$ cat src/rtl/lamp_fpu_sqrt_ctrl_pkg.sv
// Shared types, constants and operand classification for the lampFPU sqrt front-end.
package lamp_fpu_sqrt_ctrl_pkg;

    localparam int unsigned LAMP_FLOAT_DW   = 16;
    localparam int unsigned LAMP_FLOAT_E_DW = 8;
    localparam int unsigned LAMP_FLOAT_F_DW = 7;
    localparam int unsigned LAMP_FLOAT_BIAS = 127;

    localparam logic [LAMP_FLOAT_DW-1:0] QNAN = 16'h7FC0;
    localparam logic [LAMP_FLOAT_DW-1:0] PINF = 16'h7F80;
    localparam logic [LAMP_FLOAT_DW-1:0] NINF = 16'hFF80;

    typedef enum logic [2:0] {
        StIdle,
        StIssue,
        StWait,
        StPack,
        StDone
    } sqrt_state_t;

    typedef struct packed {
        logic is_zero;
        logic is_inf;
        logic is_nan;
        logic is_neg;
    } float_class_t;

    // Denormals (e == 0, m != 0) are treated as zero.
    function automatic float_class_t classify(input logic [LAMP_FLOAT_DW-1:0] op);
        float_class_t c;
        c.is_zero = (op[14:7] == 8'h00);
        c.is_inf  = (op[14:7] == 8'hFF) && (op[6:0] == 7'h00);
        c.is_nan  = (op[14:7] == 8'hFF) && (op[6:0] != 7'h00);
        c.is_neg  = op[15];
        return c;
    endfunction

endpackage

$ cat src/rtl/lamp_fpu_sqrt_ctrl_if.sv
// Request / result / core-side signal bundle of the sqrt front-end.
interface lamp_fpu_sqrt_ctrl_if;
    logic        doSqrt_i;
    logic        doInvSqrt_i;
    logic [15:0] op_i;
    logic        busy_o;
    logic [15:0] result_o;
    logic        valid_o;
    logic        err_o;
    logic        core_doSqrt_o;
    logic        core_doInvSqrt_o;
    logic [8:0]  core_f_o;
    logic [15:0] core_result_i;
    logic        core_valid_i;

    // Environment side: requester plus the iterative core.
    modport master (
        output doSqrt_i, doInvSqrt_i, op_i, core_result_i, core_valid_i,
        input  busy_o, result_o, valid_o, err_o, core_doSqrt_o, core_doInvSqrt_o, core_f_o
    );

    // Controller side.
    modport slave (
        input  doSqrt_i, doInvSqrt_i, op_i, core_result_i, core_valid_i,
        output busy_o, result_o, valid_o, err_o, core_doSqrt_o, core_doInvSqrt_o, core_f_o
    );
endinterface

$ cat src/rtl/lamp_fpu_sqrt_round.sv
// Normalise a Q1.15 core result, round to nearest even and pack a positive float.
module lamp_fpu_sqrt_round
    import lamp_fpu_sqrt_ctrl_pkg::*;
(
    input  logic [15:0] r,
    input  logic [7:0]  eb,
    output logic [15:0] res
);

    logic [15:0] rn;
    logic [7:0]  en;
    logic [6:0]  mant;
    logic        guard;
    logic        sticky;
    logic        inc;
    logic [7:0]  mant_sum;
    logic [7:0]  e_out;

    // One-bit normalisation, then RNE with mantissa carry into the exponent.
    always_comb begin
        rn       = r[15] ? r : {r[14:0], 1'b0};
        en       = r[15] ? eb : eb - 8'd1;
        mant     = rn[14:8];
        guard    = rn[7];
        sticky   = |rn[6:0];
        inc      = guard & (sticky | mant[0]);
        mant_sum = {1'b0, mant} + {7'd0, inc};
        e_out    = en + {7'd0, mant_sum[7]};
        res      = {1'b0, e_out, mant_sum[6:0]};
    end

endmodule

$ cat src/rtl/lamp_fpu_sqrt_ctrl.sv
// Sqrt / invsqrt front-end: special-value handling, core issue, timeout and result packing.
module lamp_fpu_sqrt_ctrl
    import lamp_fpu_sqrt_ctrl_pkg::*;
#(
    parameter int unsigned TIMEOUT_CYC = 15
) (
    input logic                 clk,
    input logic                 rst,
    lamp_fpu_sqrt_ctrl_if.slave bus
);

    localparam int unsigned CntW = $clog2(TIMEOUT_CYC + 1);
    localparam logic signed [9:0] BiasS = 10'(LAMP_FLOAT_BIAS);

    sqrt_state_t   state_q, state_d;
    logic          inv_q, inv_d;
    logic [8:0]    f_q, f_d;
    logic [7:0]    eb_q, eb_d;
    logic [15:0]   r_q, r_d;
    logic [CntW-1:0] cnt_q, cnt_d;
    logic          err_q, err_d;
    logic [15:0]   result_q, result_d;
    logic          valid_q, valid_d;
    logic          err_out_q, err_out_d;
    logic          do_sqrt, do_inv;

    float_class_t      cls;
    logic              is_special;
    logic              start_inv;
    logic [15:0]       spec_res;
    logic signed [9:0] exp_unb;
    logic signed [9:0] half;
    logic signed [9:0] eb_full;
    logic [8:0]        f_new;
    logic [15:0]       packed_res;

    // Operand decode for the request currently presented in IDLE; sqrt wins a tie.
    always_comb begin
        cls        = classify(bus.op_i);
        is_special = cls.is_zero | cls.is_inf | cls.is_nan | cls.is_neg;
        start_inv  = ~bus.doSqrt_i;
        exp_unb    = $signed({2'b00, bus.op_i[14:7]}) - BiasS;
        // floor((E+1)/2) equals E/2 for even E and (E+1)/2 for odd E.
        half       = (exp_unb + 10'sd1) >>> 1;
        eb_full    = start_inv ? (BiasS - half) : (BiasS + half);
        f_new      = exp_unb[0] ? {2'b01, bus.op_i[6:0]} : {1'b1, bus.op_i[6:0], 1'b0};
        spec_res   = QNAN;
        if (cls.is_nan || (cls.is_neg && !cls.is_zero)) begin
            spec_res = QNAN;
        end else if (start_inv) begin
            spec_res = cls.is_zero ? (cls.is_neg ? NINF : PINF) : 16'h0000;
        end else begin
            spec_res = cls.is_zero ? {bus.op_i[15], 15'd0} : PINF;
        end
    end

    lamp_fpu_sqrt_round u_round (
        .r   (r_q),
        .eb  (eb_q),
        .res (packed_res)
    );

    // Next-state and Moore core-start outputs.
    always_comb begin
        state_d   = state_q;
        inv_d     = inv_q;
        f_d       = f_q;
        eb_d      = eb_q;
        r_d       = r_q;
        cnt_d     = cnt_q;
        err_d     = err_q;
        result_d  = result_q;
        valid_d   = 1'b0;
        err_out_d = 1'b0;
        do_sqrt   = 1'b0;
        do_inv    = 1'b0;
        unique case (state_q)
            StIdle: begin
                if (bus.doSqrt_i || bus.doInvSqrt_i) begin
                    inv_d = start_inv;
                    err_d = 1'b0;
                    if (is_special) begin
                        result_d = spec_res;
                        state_d  = StDone;
                    end else begin
                        f_d     = f_new;
                        eb_d    = eb_full[7:0];
                        state_d = StIssue;
                    end
                end
            end
            StIssue: begin
                do_sqrt = ~inv_q;
                do_inv  = inv_q;
                cnt_d   = '0;
                state_d = StWait;
            end
            StWait: begin
                if (bus.core_valid_i) begin
                    r_d     = bus.core_result_i;
                    state_d = StPack;
                end else if (cnt_q == CntW'(TIMEOUT_CYC - 1)) begin
                    result_d = QNAN;
                    err_d    = 1'b1;
                    state_d  = StDone;
                end else begin
                    cnt_d = cnt_q + 1'b1;
                end
            end
            StPack: begin
                result_d = packed_res;
                state_d  = StDone;
            end
            StDone: begin
                valid_d   = 1'b1;
                err_out_d = err_q;
                state_d   = StIdle;
            end
            default: state_d = StIdle;
        endcase
    end

    // State and datapath registers, synchronous reset.
    always_ff @(posedge clk) begin
        if (rst) begin
            state_q   <= StIdle;
            inv_q     <= 1'b0;
            f_q       <= '0;
            eb_q      <= '0;
            r_q       <= '0;
            cnt_q     <= '0;
            err_q     <= 1'b0;
            result_q  <= '0;
            valid_q   <= 1'b0;
            err_out_q <= 1'b0;
        end else begin
            state_q   <= state_d;
            inv_q     <= inv_d;
            f_q       <= f_d;
            eb_q      <= eb_d;
            r_q       <= r_d;
            cnt_q     <= cnt_d;
            err_q     <= err_d;
            result_q  <= result_d;
            valid_q   <= valid_d;
            err_out_q <= err_out_d;
        end
    end

    assign bus.busy_o           = (state_q != StIdle);
    assign bus.result_o         = result_q;
    assign bus.valid_o          = valid_q;
    assign bus.err_o            = err_out_q;
    assign bus.core_doSqrt_o    = do_sqrt;
    assign bus.core_doInvSqrt_o = do_inv;
    assign bus.core_f_o         = f_q;

endmodule

$ cat src/flat_wrapper.sv
// flat-port wrapper written by rule: the top's interface ports become plain ports
module lamp_fpu_sqrt_ctrl_flat import lamp_fpu_sqrt_ctrl_pkg::*;
#(
    parameter int unsigned TIMEOUT_CYC = 15
)
  (clk, rst, bus_doSqrt_i, bus_doInvSqrt_i, bus_op_i, bus_core_result_i, bus_core_valid_i, bus_busy_o, bus_result_o, bus_valid_o, bus_err_o, bus_core_doSqrt_o, bus_core_doInvSqrt_o, bus_core_f_o);
  lamp_fpu_sqrt_ctrl_if bus_i ();
  input logic clk;
  input logic rst;
  input wire logic [$bits(bus_i.doSqrt_i)-1:0] bus_doSqrt_i;
  input wire logic [$bits(bus_i.doInvSqrt_i)-1:0] bus_doInvSqrt_i;
  input wire logic [$bits(bus_i.op_i)-1:0] bus_op_i;
  input wire logic [$bits(bus_i.core_result_i)-1:0] bus_core_result_i;
  input wire logic [$bits(bus_i.core_valid_i)-1:0] bus_core_valid_i;
  output wire logic [$bits(bus_i.busy_o)-1:0] bus_busy_o;
  output wire logic [$bits(bus_i.result_o)-1:0] bus_result_o;
  output wire logic [$bits(bus_i.valid_o)-1:0] bus_valid_o;
  output wire logic [$bits(bus_i.err_o)-1:0] bus_err_o;
  output wire logic [$bits(bus_i.core_doSqrt_o)-1:0] bus_core_doSqrt_o;
  output wire logic [$bits(bus_i.core_doInvSqrt_o)-1:0] bus_core_doInvSqrt_o;
  output wire logic [$bits(bus_i.core_f_o)-1:0] bus_core_f_o;
  assign bus_i.doSqrt_i = bus_doSqrt_i;
  assign bus_i.doInvSqrt_i = bus_doInvSqrt_i;
  assign bus_i.op_i = bus_op_i;
  assign bus_i.core_result_i = bus_core_result_i;
  assign bus_i.core_valid_i = bus_core_valid_i;
  assign bus_busy_o = bus_i.busy_o;
  assign bus_result_o = bus_i.result_o;
  assign bus_valid_o = bus_i.valid_o;
  assign bus_err_o = bus_i.err_o;
  assign bus_core_doSqrt_o = bus_i.core_doSqrt_o;
  assign bus_core_doInvSqrt_o = bus_i.core_doInvSqrt_o;
  assign bus_core_f_o = bus_i.core_f_o;
  lamp_fpu_sqrt_ctrl #(.TIMEOUT_CYC(TIMEOUT_CYC)) u_core (.clk(clk), .rst(rst), .bus(bus_i));
endmodule
$ cat config.mk
export PLATFORM = asap7
export DESIGN_NAME = lamp_fpu_sqrt_ctrl_flat
export DESIGN_NICKNAME = d
export VERILOG_FILES = /design/src/rtl/lamp_fpu_sqrt_ctrl_pkg.sv /design/src/rtl/lamp_fpu_sqrt_ctrl_if.sv /design/src/rtl/lamp_fpu_sqrt_round.sv /design/src/rtl/lamp_fpu_sqrt_ctrl.sv /design/src/flat_wrapper.sv
export SDC_FILE = /design/constraint.sdc
export NUM_CORES = 1
export LEC_CHECK = 0
export BUFFER_PORTS_ARGS = -buffer_cell BUFx2_ASAP7_75t_R
export CORE_MARGIN = 2
export CORE_UTILIZATION = 47
export CORNER = TC
export DETAILED_ROUTE_END_ITERATION = 12
export MAX_ROUTING_LAYER = M5
export PLACE_DENSITY = 0.74
export SETUP_SLACK_MARGIN = 50.0
export SKIP_LAST_GASP = 1
export SLEW_MARGIN = 20
export SYNTH_ARGS = -nofsm -noshare
export SYNTH_HDL_FRONTEND = slang
export SYNTH_SLANG_ARGS = --single-unit
$ cat constraint.sdc
# times in ps, capacitances in fF
create_clock -name clk -period 504 [get_ports clk]
set_input_delay 50.4 -clock clk [delete_from_list [all_inputs] [get_ports clk]]
set_output_delay 50.4 -clock clk [all_outputs]
set_load 3 [all_outputs]
Word level (Yosys, flattened, before mapping)
Index checks and enable logic that the tools add are counted.
{ "word_totals": {"regBits": 60, "in_bits": 37, "output_inout_bits": 30, "word_cells": 91} }
{ "classes": {"add_sub_neg": 8, "n_eq_ne": 12, "mux": 29, "n_bitwise": 9, "reduce_logical": 23} }
{ "ops": {"columns": ["operator", "count"], "rows": [
  ["2-to-1 mux 16 bit", 9],
  ["case mux 16 bit (3 select lines)", 1],
  ["2-to-1 mux 8 bit", 2],
  ["2-to-1 mux 15 bit", 1],
  ["2-to-1 mux 3 bit", 4],
  ["case mux 3 bit (4 select lines)", 1],
  ["adder 9 x 2 -> 9 bit (second input constant)", 1],
  ["2-to-1 mux 9 bit", 1],
  ["subtractor 8 x 7 -> 9 bit (second input constant)", 1],
  ["adder 7 x 1 -> 8 bit", 1],
  ["adder 8 x 1 -> 8 bit", 1],
  ["adder 8 bit (first input constant)", 1],
  ["equality test 8 bit (second input constant)", 1],
  ["zero test 8 bit", 1],
  ["2-to-1 mux 4 bit", 2],
  ["case mux 4 bit (2 select lines)", 1],
  ["subtractor 8 x 1 -> 8 bit (second input constant)", 1],
  ["subtractor 8 bit (first input constant)", 1],
  ["zero test 7 bit", 1],
  ["nonzero test 7 bit", 1],
  ["OR reduction 7 bit", 1],
  ["equality test 3 x 2 -> 1 bit (second input constant)", 2],
  ["2-to-1 mux 1 bit", 6],
  ["inequality test 2 x 1 -> 1 bit (second input constant)", 3],
  ["21 further kinds", 36]
]} }

Longest topological paths before layout
Gate-level depths: netlist of run 1.
{ "logic_depth": {"ltp_word": 8, "depth_mapped": 9, "ltp_nobuf": 6} }

Hierarchy
From an unflattened synthesis of run 1, not the netlist that was laid out.
{ "unflattened": {"hier_cells": 430, "hier_area_um2": 53.786} }
{ "by_module_without_submodules": {"columns": ["module", "instances", "cells_each", "area_per_inst_um2", "seq_area_each_um2"], "rows": [
  ["lamp_fpu_sqrt_ctrl", 1, 347, 45.315, 17.496],
  ["lamp_fpu_sqrt_round", 1, 83, 8.471, 0.000]
]} }

Least setup slack after synthesis of run 1
OpenSTA, ideal clock, no wires.
{ "synth_path": {"path_kind": "reg2reg", "start": "reg u_core.state_q[2]", "end": "reg u_core.result_q[15], in the netlist u_core.bus.result_o[15]", "setup_time_ps": 21.6, "arrival_time_ps": 288.5, "required_time_ps": 482.4, "path_slack_ps": 193.9, "stages_incl_launch_ff": 10, "n_path_buf": 3, "period_less_slack_ps": 310.1, "cell_sequence": "DFFHQNx1 > BUFx3 > NAND2x1 > NOR2x1 > AO221x2 > OR2x2 > BUFx6f > BUFx12f > OR3x1 > AOI21x1"} }
{ "synth_between": {"elab_chain_len": 3, "elab_cells_between_ends": 10, "classes_between": "6 x eq/ne; 1 x mux; 3 x reduce/logical"} }
{ "synth_lines": {"columns": ["item", "line_no", "source"], "rows": [
  ["from (decl)", "lamp_fpu_sqrt_ctrl.sv:15", "sqrt_state_t state_q, state_d;"],
  ["from (signal assigned)", "lamp_fpu_sqrt_ctrl.sv:126", "state_q <= StIdle;"],
  ["from (signal assigned)", "lamp_fpu_sqrt_ctrl.sv:137", "state_q <= state_d;"],
  ["equality test 3 x 2 -> 1 bit / zero test 3 bit (equally long branches)", "lamp_fpu_sqrt_ctrl.sv:77", "unique case (state_q)"],
  ["inequality test 2 x 1 -> 1 bit (no source line), or another cell as far along", null, null],
  ["AND reduction 5 bit (no source line)", null, null],
  ["to (signal assigned)", "lamp_fpu_sqrt_ctrl.sv:144", "result_q <= result_d;"],
  ["to (decl)", "lamp_fpu_sqrt_ctrl.sv:22", "logic [15:0] result_q, result_d;"]
]} }
Several ways; a longest one is shown, not always the timed one.
A chain may end at the register's enable or synchronous reset.

Worst setup path after layout of run 1
{ "layout_path": {"start": "reg u_core.r_q[15]", "end": "reg u_core.result_q[12], in the netlist u_core.bus.result_o[12]"} }
{ "layout_between": {"elab_chain_len": 7, "elab_cells_between_ends": 8, "classes_between": "2 x add/sub; 3 x mux; 2 x bitwise; 1 x reduce/logical"} }
{ "layout_lines": {"columns": ["item", "line_no", "source"], "rows": [
  ["from (decl)", "lamp_fpu_sqrt_ctrl.sv:19", "logic [15:0] r_q, r_d;"],
  ["from (signal assigned)", "lamp_fpu_sqrt_ctrl.sv:141", "r_q <= r_d;"],
  ["2-to-1 mux 15 bit", "lamp_fpu_sqrt_round.sv:21", "rn = r[15] ? r : {r[14:0], 1'b0};"],
  ["OR reduction 7 bit", "lamp_fpu_sqrt_round.sv:25", "sticky = |rn[6:0];"],
  ["OR 1 bit", "lamp_fpu_sqrt_round.sv:26", "inc = guard & (sticky | mant[0]);"],
  ["bitwise AND 1 bit", "lamp_fpu_sqrt_round.sv:26", null],
  ["adder 7 x 1 -> 8 bit", "lamp_fpu_sqrt_round.sv:27", "mant_sum = {1'b0, mant} + {7'd0, inc};"],
  ["adder 8 x 1 -> 8 bit (*)", "lamp_fpu_sqrt_round.sv:28", "e_out = en + {7'd0, mant_sum[7]};"],
  ["case mux 16 bit (3 select lines) (*)", "lamp_fpu_sqrt_ctrl.sv:77", null]
]} }
Mark *: on every way between the ends. The rest lies on a longest branch, timed or not.

==> results of run 1 <==
critical path: cells and delay by family, from the launching register on:
| kind | cells | cell delay, ps |
|---|---|---|
| compound gates | 2 | 86 |
| xor+xnor | 1 | 35 |
| buf+inv | 1 | 66 |
| flops | 1 | 105 |
| simple gates | 2 | 84 |
synthesized netlist by cell type, types with 2 or more instances:
cell type and count:
DFFHQNx1 60, INVx1 54, NAND2x1 52, OA211x2 41, AND2x2 27, AO21x1 22
AND3x1 20, BUFx2 20, OA21x2 16, OR3x1 16, XNOR2x2 15, NOR2x1 13
AOI21x1 7, OAI21x1 7, OR2x2 7, XOR2x2 7, AND4x1 5, AO32x1 5
OR4x1 5, AOI211x1 4, BUFx3 3, AND5x1 2, AO221x1 2, OR5x1 2
report_power, final:
group	internal, W	switching (W)	leakage, nW	total (W)
registers	0.000160	0.0000129	13.3	0.000173
clock network	0.0000284	0.0000525	1.19	0.0000809
logic	0.0000611	0.0000590	37.2	0.000120
sequential cells by signal, summed over array words and instances, names as in the netlist:
| name | cells |
|---|---|
| u_core.r_q | 16 |
| u_core.err_q | 1 |
| u_core.bus.core_f_o | 9 |
| u_core.bus.err_o | 1 |
| u_core.state_q | 3 |
| u_core.eb_q | 8 |
| u_core.cnt_q | 4 |
| u_core.inv_q | 1 |
| u_core.bus.valid_o | 1 |
| u_core.bus.result_o | 16 |
layer usage:
metal,track usage,up-vias,share of wire
M7,-,-,0
M6,-,0,0
M5,0.0358,0,0.079
M4,0.0214,57,0.084
M3,0.107,169,0.46
M2,0.119,1946,0.38
M1,-,1567,-
area by class of cell:
cell class              count  area (sq um)
multi-input cells         286          30.2
flip-flops and latches     60          17.5
clock buffers              12         0.919
repair buffers             70          5.28
clock inverters             4         0.292
inverters                  54          2.36
fillers                   592          48.7
well taps                  76          2.22
stage by stage:
stage | hold slack, ps | instance area (sq um) | utilization | instances
6_report | 13.3 | 58.8 | 0.547 | 562
5_1_grt | 6.44 | 58.8 | 0.547 | 562
4_1_cts | 11.0 | 58.5 | 0.544 | 560
3_5_place_dp | 59.5 | 57.3 | 0.533 | 544
3_3_place_gp | 58.3 | 57.3 | 0.533 | 544
2_1_floorplan | 56.4 | 52.2 | - | 425
cells by family (layout without fill, tap and decap cells):
group | after synthesis | count (layout) | synth area share
AO/OA/AOI/OAI | 113 | 113 | 0.251
flip-flops | 60 | 60 | 0.335
XOR/XNOR | 22 | 22 | 0.0676
AND/OR/NAND/NOR | 151 | 151 | 0.260
buffers and inverters | 79 | 140 | 0.0860
final timing paths:
check	from	endpoint	slack, ps
worst min register to register	u_core.bus.core_f_o[6]$_SDFFE_PP0P_	u_core.bus.core_f_o[6]$_SDFFE_PP0P_	59
worst min-delay path	bus_core_result_i[15]	u_core.r_q[15]$_SDFFE_PP0P_	13
worst max-delay path	u_core.r_q[15]$_SDFFE_PP0P_	u_core.bus.result_o[12]$_SDFFE_PP0P_	122
worst max register to register	u_core.r_q[15]$_SDFFE_PP0P_	u_core.bus.result_o[12]$_SDFFE_PP0P_	122
cell usage in the layout (no fill, tap or decap), drive strengths merged:
master,n
OR3,16
NAND2,52
AOI21,7
AND5,2
AND2,27
AND3,20
AO22,1
AOI22,1
AO32,5
OR5,2
OAI21,7
OA31,1
AO222,1
XNOR2,15
NOR2,13
NOR3,1
OR4,5
DFFHQN,60
INV,58
OA211,41
BUF,82
AOI211,4
AND4,6
OR2,7
AO21,22
AOI221,1
XOR2,7
AO221,3
OAI22,1
OA22,1
OA21,16
AO211,1
==> flow_metrics.env, run 1 <==
export IMPL_status="complete, no violations"
export IMPL_max_freq_mhz=2620
export IMPL_grt_max_degree=46
export IMPL_avgSynthCellArea_sq_um=0.123
export IMPL_ys_warn_count=1
export IMPL_rr_worst_depth=6
export IMPL_mappedNetlistArea_sq_um=52.2
export IMPL_grt_pass1_vias=3588
export IMPL_finalSetupTns_ps=0
export IMPL_slew_viol_final=0
export IMPL_yosysTopAreaCell="DFFHQNx1"
export IMPL_maxCapViolCount=0
export IMPL_gp_congestion=0.566
export IMPL_skew_ps=6.77
export IMPL_cts_root_buf="BUFx2"
export IMPL_port_buffers=66
export IMPL_p_total_w=0.000374
export IMPL_num_nets_final=518
export IMPL_n_antenna_cell=0
export IMPL_cp_data_arrival_time_ps=442
export IMPL_seq_area_frac_synth=0.335
export IMPL_leakagePower_nw=51.7
export IMPL_hp_class="in2reg"
export IMPL_setup_ws_ps=122
export IMPL_cp_data_required_time_ps=564
export IMPL_drive_above_1_share=0.422
export IMPL_syn_inst=425
export IMPL_worst_pin_slew_ps=235
export IMPL_row_count=38
export IMPL_clock_sinks=60
export IMPL_cts_resized=0
export IMPL_cts_hold_fix_buffers=0
export IMPL_powerDensity_mw_per_mm2=6360
export IMPL_vias=3739
export IMPL_gr_usage_all_layers=0.0747
export IMPL_m3_length_um=458
export IMPL_peakVddDrop_v=0.00294
export IMPL_drt_initial_drc_count=103
export IMPL_m2Wirelength_um=384
export IMPL_wl_per_cell_um=1.79
export IMPL_drtPass1Iterations=4
export IMPL_period_minus_slack_ps=382
export IMPL_slowest_delay_ps=105
export IMPL_io_pins=67
export IMPL_routed_via_density=6.65
export IMPL_synth_ff_type="DFFHQNx1"
export IMPL_critical_path_cell_chain="INVx1, AOI211x1, AND4x1, AND3x1, XNOR2x2, AO32x1"
export IMPL_worstSetupEndpointType="flop"
export IMPL_clk_pin_slew_ps=34
export IMPL_synth_area_top_cells="DFFHQNx1 (34%), OA211x2 (9.2%), NAND2x1 (8.7%), XNOR2x2 (4.6%), AND2x2 (4.5%)"
export IMPL_setup_violations=0
export IMPL_synth_cell_types=37
export IMPL_clkLatencyLatePin_ps=64
export IMPL_synth_top_cell_area_share=0.335
export IMPL_synth_nets=462
export IMPL_hold_path_depth=2
export IMPL_cts_buffer_depth=2
export IMPL_cts_setup_buffers=0
export IMPL_dr_wl_m4_um=85
export IMPL_htree_levels=3
export IMPL_finalCritPeriodShare=0.757
export IMPL_crit_path_start_kind="flop"
export IMPL_grt_pass1_wl_mm=1.61
export IMPL_crit_fanout=15
export IMPL_rsz0062_at_grt="false"
export IMPL_start_util=0.486
export IMPL_drc=0
export IMPL_finalHoldViolCount=0
export IMPL_die_x_um=14.5
export IMPL_numCtsBuffers=9
export IMPL_cp_slowest_cell="DFFHQNx1"
export IMPL_ys_ff_latch=60
export IMPL_dieHeight_um=14.5
export IMPL_dieArea_sq_um=211
export IMPL_dp_hpwl_um=775
export IMPL_grt_overflow_total=0
export IMPL_cts_tree="built"
export IMPL_critPathKind="reg2reg"
export IMPL_relSlewSlack=0.267
export IMPL_synthToLayoutAreaGrowth_pct=12.6
export IMPL_wirelength_mm=1.01
export IMPL_pre_cts_ws_ps=129
export IMPL_core_area_sq_um=107
export IMPL_antenna_left=0
export IMPL_synthArstFlopShare=0
Note: power is estimated with default switching activity, not from simulation.
==> run 2, diff against run 1 <==
PLACE_DENSITY = 0.76   (was 0.74)
clock period = 322 ps   (was 504 ps; I/O delays follow)
==> run 2 against run 1 <==
- via count rose by 8.3%
- total power rose by 80%
- clock-buffer cell count rose by 1
- first-iteration DRC count fell by 46%
- clock skew fell by 1.3 ps
- cell area rose by 11%
- largest cell class unchanged
- highest routed layer unchanged
==> flow_metrics.env, run 2 (synthesis gave the netlist of run 1 again) <==
export IMPL_grt_max_degree=32
export IMPL_htree_levels=3
export IMPL_drive_above_1_share=0.505
export IMPL_grt_pass1_vias=3680
export IMPL_dieArea_sq_um=211
export IMPL_numCtsBuffers=9
export IMPL_clock_sinks=60
export IMPL_cp_startpoint="u_core.r_q[15]$_SDFFE_PP0P_"
export IMPL_m3_length_um=515
export IMPL_finalCritPeriodShare=0.927
export IMPL_grt_overflow_total=0
export IMPL_grt_pass1_wl_mm=1.76
export IMPL_cp_data_arrival_time_ps=359
export IMPL_worstSetupEndpointType="flop"
export IMPL_critical_path_cell_chain="BUFx6f, AND5x2, XOR2x2, AO21x1, OR3x1, OA211x2, OA211x2"
export IMPL_slew_viol_final=0
export IMPL_vias=4049
export IMPL_n_antenna_cell=0
export IMPL_relSlewSlack=0.683
export IMPL_clkLatencyLatePin_ps=64
export IMPL_wirelength_mm=1.12
export IMPL_gr_usage_all_layers=0.0824
export IMPL_drc=0
export IMPL_antenna_left=0
export IMPL_drtPass1Iterations=4
export IMPL_port_buffers=66
export IMPL_cp_slowest_cell="DFFHQNx1"
export IMPL_period_minus_slack_ps=299
export IMPL_maxCapViolCount=0
export IMPL_gp_congestion=0.621
export IMPL_peakVddDrop_v=0.00446
export IMPL_cts_buffer_depth=2
export IMPL_dp_cells=558
export IMPL_die_x_um=14.5
export IMPL_io_pins=67
export IMPL_r2r_start="u_core.r_q[15]$_SDFFE_PP0P_"
export IMPL_cp_data_required_time_ps=383
export IMPL_fin_hold_ws_ps=7.18
export IMPL_dr_wl_m4_um=107
export IMPL_wl_per_cell_um=1.82
export IMPL_num_nets_final=573
export IMPL_switching_power_w=0.000210
export IMPL_crit_top_cell="OA211x2"
export IMPL_drt_initial_drc_count=56
export IMPL_p_comb_frac=0.333
export IMPL_worstHoldStart="bus_op_i[6]"
export IMPL_critPathKind="reg2reg"
export IMPL_cts_tree="built"
export IMPL_pwr_share_seq=0.396
export IMPL_p_sw_frac=0.312
export IMPL_finalSetupTns_ps=0
export IMPL_setup_violations=0
export IMPL_synthToLayoutAreaGrowth_pct=24.9
export IMPL_fillers=557
export IMPL_cts_root_buf="BUFx2"
export IMPL_routed_via_density=6.56
export IMPL_slowest_delay_ps=67
export IMPL_powerDensity_mw_per_mm2=10300
export IMPL_finalHoldViolCount=0
export IMPL_leakagePower_nw=62.8
export IMPL_internal_power_w=0.000464
export IMPL_dieHeight_um=14.5
export IMPL_crit_path_start_kind="flop"
export IMPL_max_freq_mhz=3350
export IMPL_worst_pin_slew_ps=101
export IMPL_p_clk_frac=0.271
export IMPL_dp_hpwl_um=816
export IMPL_hp_class="in2reg"
export IMPL_row_count=38
export IMPL_skew_ps=5.48
export IMPL_crit_fanout=8
export IMPL_final_common_cell="BUFx2"
export IMPL_clk_pin_slew_ps=34
export IMPL_layout_common_cells="BUFx2 (93), DFFHQNx1 (58), INVx1 (51)"
export IMPL_instances_no_fill=617
export IMPL_rsz0062_at_grt="true"
export IMPL_m2Wirelength_um=418
export IMPL_core_area_sq_um=107
export IMPL_start_util=0.486
export IMPL_status="complete, no violations"
==> run 2: path summary, 6_finish.rpt <==
check	end	slack (ps)	cells past startpoint
min	u_core.bus.core_f_o[6]$_SDFFE_PP0P_	7	4
max	u_core.bus.result_o[13]$_SDFFE_PP0P_	23	7
min reg2reg	u_core.bus.core_f_o[6]$_SDFFE_PP0P_	59	1
max reg2reg	u_core.bus.result_o[13]$_SDFFE_PP0P_	23	7
==> run 2: through the flow <==
| stage | util | total power [W] | area [sq um] | setup WS (ps) |
|---|---|---|---|---|
| 2_1_floorplan | - | 0.000446 | 52.7 | 25.2 |
| 3_3_place_gp | 0.549 | 0.000474 | 59.0 | 7.59 |
| 3_5_place_dp | 0.549 | 0.000476 | 59.0 | 2.90 |
| 4_1_cts | 0.593 | 0.000663 | 63.7 | 23.4 |
| 5_1_grt | 0.607 | 0.000696 | 65.2 | 19.5 |
| 6_report | 0.607 | 0.000674 | 65.2 | 23.5 |
==> run 2: power groups by stage <==
| stage | clock (W) | combinational [W] | sequential (W) |
|---|---|---|---|
| 2_1_floorplan | 0 | 0.000172 | 0.000273 |
| 3_3_place_gp | 0 | 0.000197 | 0.000277 |
| 3_5_place_dp | 0 | 0.000199 | 0.000277 |
| 4_1_cts | 0.000185 | 0.000211 | 0.000267 |
| 5_1_grt | 0.000192 | 0.000235 | 0.000269 |
| 6_report | 0.000182 | 0.000225 | 0.000267 |
==> run 2: cell type report <==
type                            instances  area (sq um)  area share
Sequential cell                        60          17.5       0.269
Timing Repair Buffer                  123          9.97       0.153
Clock inverter                          3         0.262     0.00403
Multi-Input combinational cell        288          31.2       0.478
Inverter                               54          2.42      0.0371
Tap cell                               76          2.22      0.0340
Clock buffer                           13          1.62      0.0248
==> run 2: critical path, delay by kind of cell (launching register included) <==
family / cells / cell delay, ps
AOI/OAI and AO/OA: 3 / 94
buffers and inverters: 1 / 27
xor gates and xnor gates: 1 / 31
and+or+nand+nor: 2 / 73
DFF: 1 / 67
==> run 2: timing repair <==
action | 4_1_cts | 5_1_grt
pin swaps | 8 | 12
setup endpoints to repair | 35 | 32
cloned | 1 | 2
endpoints found under the hold margin | 18 | 1
setup buffers | 11 | 10
gates resized for setup | 13 | 6
hold buffers | 18 | 1
==> run 2: layer usage <==
layer | share of wire | vias to the layer above | global-route usage
M4 | 0.095 | 54 | 0.0303
M7 | 0 | - | -
M5 | 0.071 | 0 | 0.0379
M6 | 0 | 0 | -
M1 | - | 1679 | -
M3 | 0.46 | 194 | 0.114
M2 | 0.37 | 2122 | 0.131
==> run 3, diff against run 2 <==
--- a/config.mk
+++ b/config.mk
@@ -8,2 +8,3 @@
 export BUFFER_PORTS_ARGS = -buffer_cell BUFx2_ASAP7_75t_R
+export CORE_ASPECT_RATIO = 1.5
 export CORE_MARGIN = 2
--- a/constraint.sdc
+++ b/constraint.sdc
@@ -4,2 +4,2 @@
 set_output_delay 32.2 -clock clk [all_outputs]
-set_load 3 [all_outputs]
+set_load 1 [all_outputs]
==> run 3 against run 2 <==
- non-clock buffer count is 9 lower
- critical path depth unchanged
- first-iteration DRC count up 29%
- critical endpoint unchanged
- maximum frequency is 0.28% higher
- sequential cell count unchanged
- clock skew decreased by 1.4 ps
- final cell count rose by 1.1%
- setup slack gained 0.83 ps
- clock-buffer cell count is 2 higher
- largest power group unchanged
==> flow_metrics.env, run 3 (synthesis gave the netlist of run 1 again) <==
export IMPL_gp_congestion=0.636
export IMPL_cp_data_arrival_time_ps=353
export IMPL_crit_path_start_kind="flop"
export IMPL_cts_buffer_depth=2
export IMPL_cp_slowest_cell="DFFHQNx1"
export IMPL_routed_via_density=6.31
export IMPL_skew_ps=4.08
export IMPL_p_total_w=0.000667
export IMPL_start_util=0.482
export IMPL_worstSetupEndpointType="flop"
export IMPL_hp_class="in2reg"
export IMPL_m3_length_um=532
export IMPL_max_freq_mhz=3360
export IMPL_dieHeight_um=16.9
export IMPL_setup_violations=0
export IMPL_num_nets_final=562
export IMPL_fin_hold_ws_ps=3.22
export IMPL_finalHoldViolCount=0
export IMPL_wirelength_mm=1.07
export IMPL_relSlewSlack=0.694
export IMPL_port_buffers=66
export IMPL_maxCapViolCount=0
export IMPL_critical_path_cell_chain="BUFx6f, AND4x2, AOI21x1, OR4x1, OR3x1, OA211x2, OA211x2"
export IMPL_wl_per_cell_um=1.71
export IMPL_drc=0
export IMPL_period_minus_slack_ps=298
export IMPL_grt_overflow_total=0
export IMPL_crit_fanout=9
export IMPL_peakVddDrop_v=0.00296
export IMPL_cts_tree="built"
export IMPL_powerDensity_mw_per_mm2=10300
export IMPL_critPathKind="reg2reg"
export IMPL_numCtsBuffers=9
export IMPL_drive_above_1_share=0.496
export IMPL_worstHoldStart="bus_core_result_i[13]"
export IMPL_hold_path_depth=2
export IMPL_n_antenna_cell=0
export IMPL_core_area_sq_um=108
export IMPL_gr_usage_all_layers=0.0782
export IMPL_crit_top_cell="OA211x2"
export IMPL_finalSetupTns_ps=0
export IMPL_clock_sinks=60
export IMPL_dr_wl_m4_um=97
export IMPL_cp_buffers_inverters=1
export IMPL_drt_initial_drc_count=72
export IMPL_grt_max_degree=32
export IMPL_htree_levels=3
export IMPL_die_x_um=12.6
export IMPL_reg2reg_to="u_core.bus.result_o[13]$_SDFFE_PP0P_"
export IMPL_rsz0062_at_grt="true"
export IMPL_io_pins=67
export IMPL_slew_viol_final=0
export IMPL_slowest_delay_ps=61
export IMPL_clkLatencyLatePin_ps=62
export IMPL_m2Wirelength_um=371
export IMPL_row_count=47
export IMPL_vias=3937
export IMPL_layout_common_cells="BUFx2 (81), DFFHQNx1 (56), INVx1 (51), NAND2x1 (51), OA211x2 (41)"
export IMPL_antenna_left=0
export IMPL_grt_pass1_vias=3800
export IMPL_dp_hpwl_um=836
export IMPL_finalCritPeriodShare=0.925
export IMPL_leakagePower_nw=61.3
export IMPL_cp_data_required_time_ps=377
export IMPL_critPathTopFamily="simple AND/OR/NAND/NOR gates"
export IMPL_drtPass1Iterations=4
export IMPL_regToRegSetupSlack_ps=24
export IMPL_grt_pass1_wl_mm=1.70
export IMPL_worst_pin_slew_ps=97.9
export IMPL_rr_worst_depth=7
export IMPL_fillers=573
export IMPL_r2r_start="u_core.r_q[15]$_SDFFE_PP0P_"
export IMPL_holdPathEnd="u_core.r_q[13]$_SDFFE_PP0P_"
export IMPL_synthToLayoutAreaGrowth_pct=24.0
export IMPL_dieArea_sq_um=213
export IMPL_cts_root_buf="BUFx4"
export IMPL_clk_pin_slew_ps=20
export IMPL_final_common_cell="BUFx2"
export IMPL_status="complete, no violations"
-- run 3: layer usage --
layer  share of wire  vias to the layer above  GRT usage
M1                 -                     1655          -
M2              0.35                     2061      0.108
M3              0.50                      168      0.125
M4             0.091                       53     0.0287
M5             0.063                        0     0.0316
M6                 0                        0          -
M7                 0                        -          -
-- run 3: cell type report --
type,count,area [sq um],share of cell area
repair buffers,114,9.14,0.141
inverters,54,2.45,0.0378
clock buffers,15,1.97,0.0304
flip-flops and latches,60,17.6,0.271
clock inverters,1,0.0729,0.00113
multi-input cells,286,30.8,0.476
well taps,94,2.74,0.0423
-- run 3: worst max path at each step --
stage,startpoint,end,depth (start not counted)
floorplan,u_core.state_q[0]$_SDFFE_PP0P_,u_core.bus.result_o[15]$_SDFFE_PP0P_,8
global placement,bus_op_i[14],u_core.bus.result_o[15]$_SDFFE_PP0P_,7
detailed placement,bus_op_i[14],u_core.bus.result_o[15]$_SDFFE_PP0P_,7
CTS,u_core.r_q[15]$_SDFFE_PP0P_,u_core.bus.result_o[13]$_SDFFE_PP0P_,7
global route,u_core.r_q[15]$_SDFFE_PP0P_,u_core.bus.result_o[13]$_SDFFE_PP0P_,7
finish,u_core.r_q[15]$_SDFFE_PP0P_,u_core.bus.result_o[13]$_SDFFE_PP0P_,7
-- run 3: through the flow --
| step | worst slack (ps) | std cells | cell area [sq um] | util |
|---|---|---|---|---|
| 6_report | 24.3 | 624 | 64.7 | 0.598 |
| 5_1_grt | 17.5 | 624 | 64.7 | 0.598 |
| 4_1_cts | 26.2 | 613 | 63.5 | 0.586 |
| 3_5_place_dp | 13.6 | 575 | 59.4 | 0.549 |
| 3_3_place_gp | 17.9 | 575 | 59.4 | 0.549 |
| 2_1_floorplan | 25.2 | 425 | 52.7 | - |
-- run 3: worst reg2reg max path: cells and delay by family, from the launching register on --
family	cells	stage delay, ps
compound gates	3	83
flops	1	61
buf+inv	1	26
simple gates	3	121
-- run 3: timing repair --
| action | in CTS | in global routing |
|---|---|---|
| endpoints found under the setup margin | 41 | 31 |
| gates resized for setup | 12 | 8 |
| pin swaps | 2 | 7 |
| hold endpoints to repair | 13 | 1 |
| cloned | 2 | 0 |
| hold buffers | 13 | 1 |
| setup buffers | 7 | 10 |
-- run 3: where the power goes --
group | switching (W) | internal (W) | total [W]
Clock | 0.0000800 | 0.000114 | 0.000194
Combinational | 0.0000919 | 0.000112 | 0.000204
Sequential | 0.0000175 | 0.000251 | 0.000269
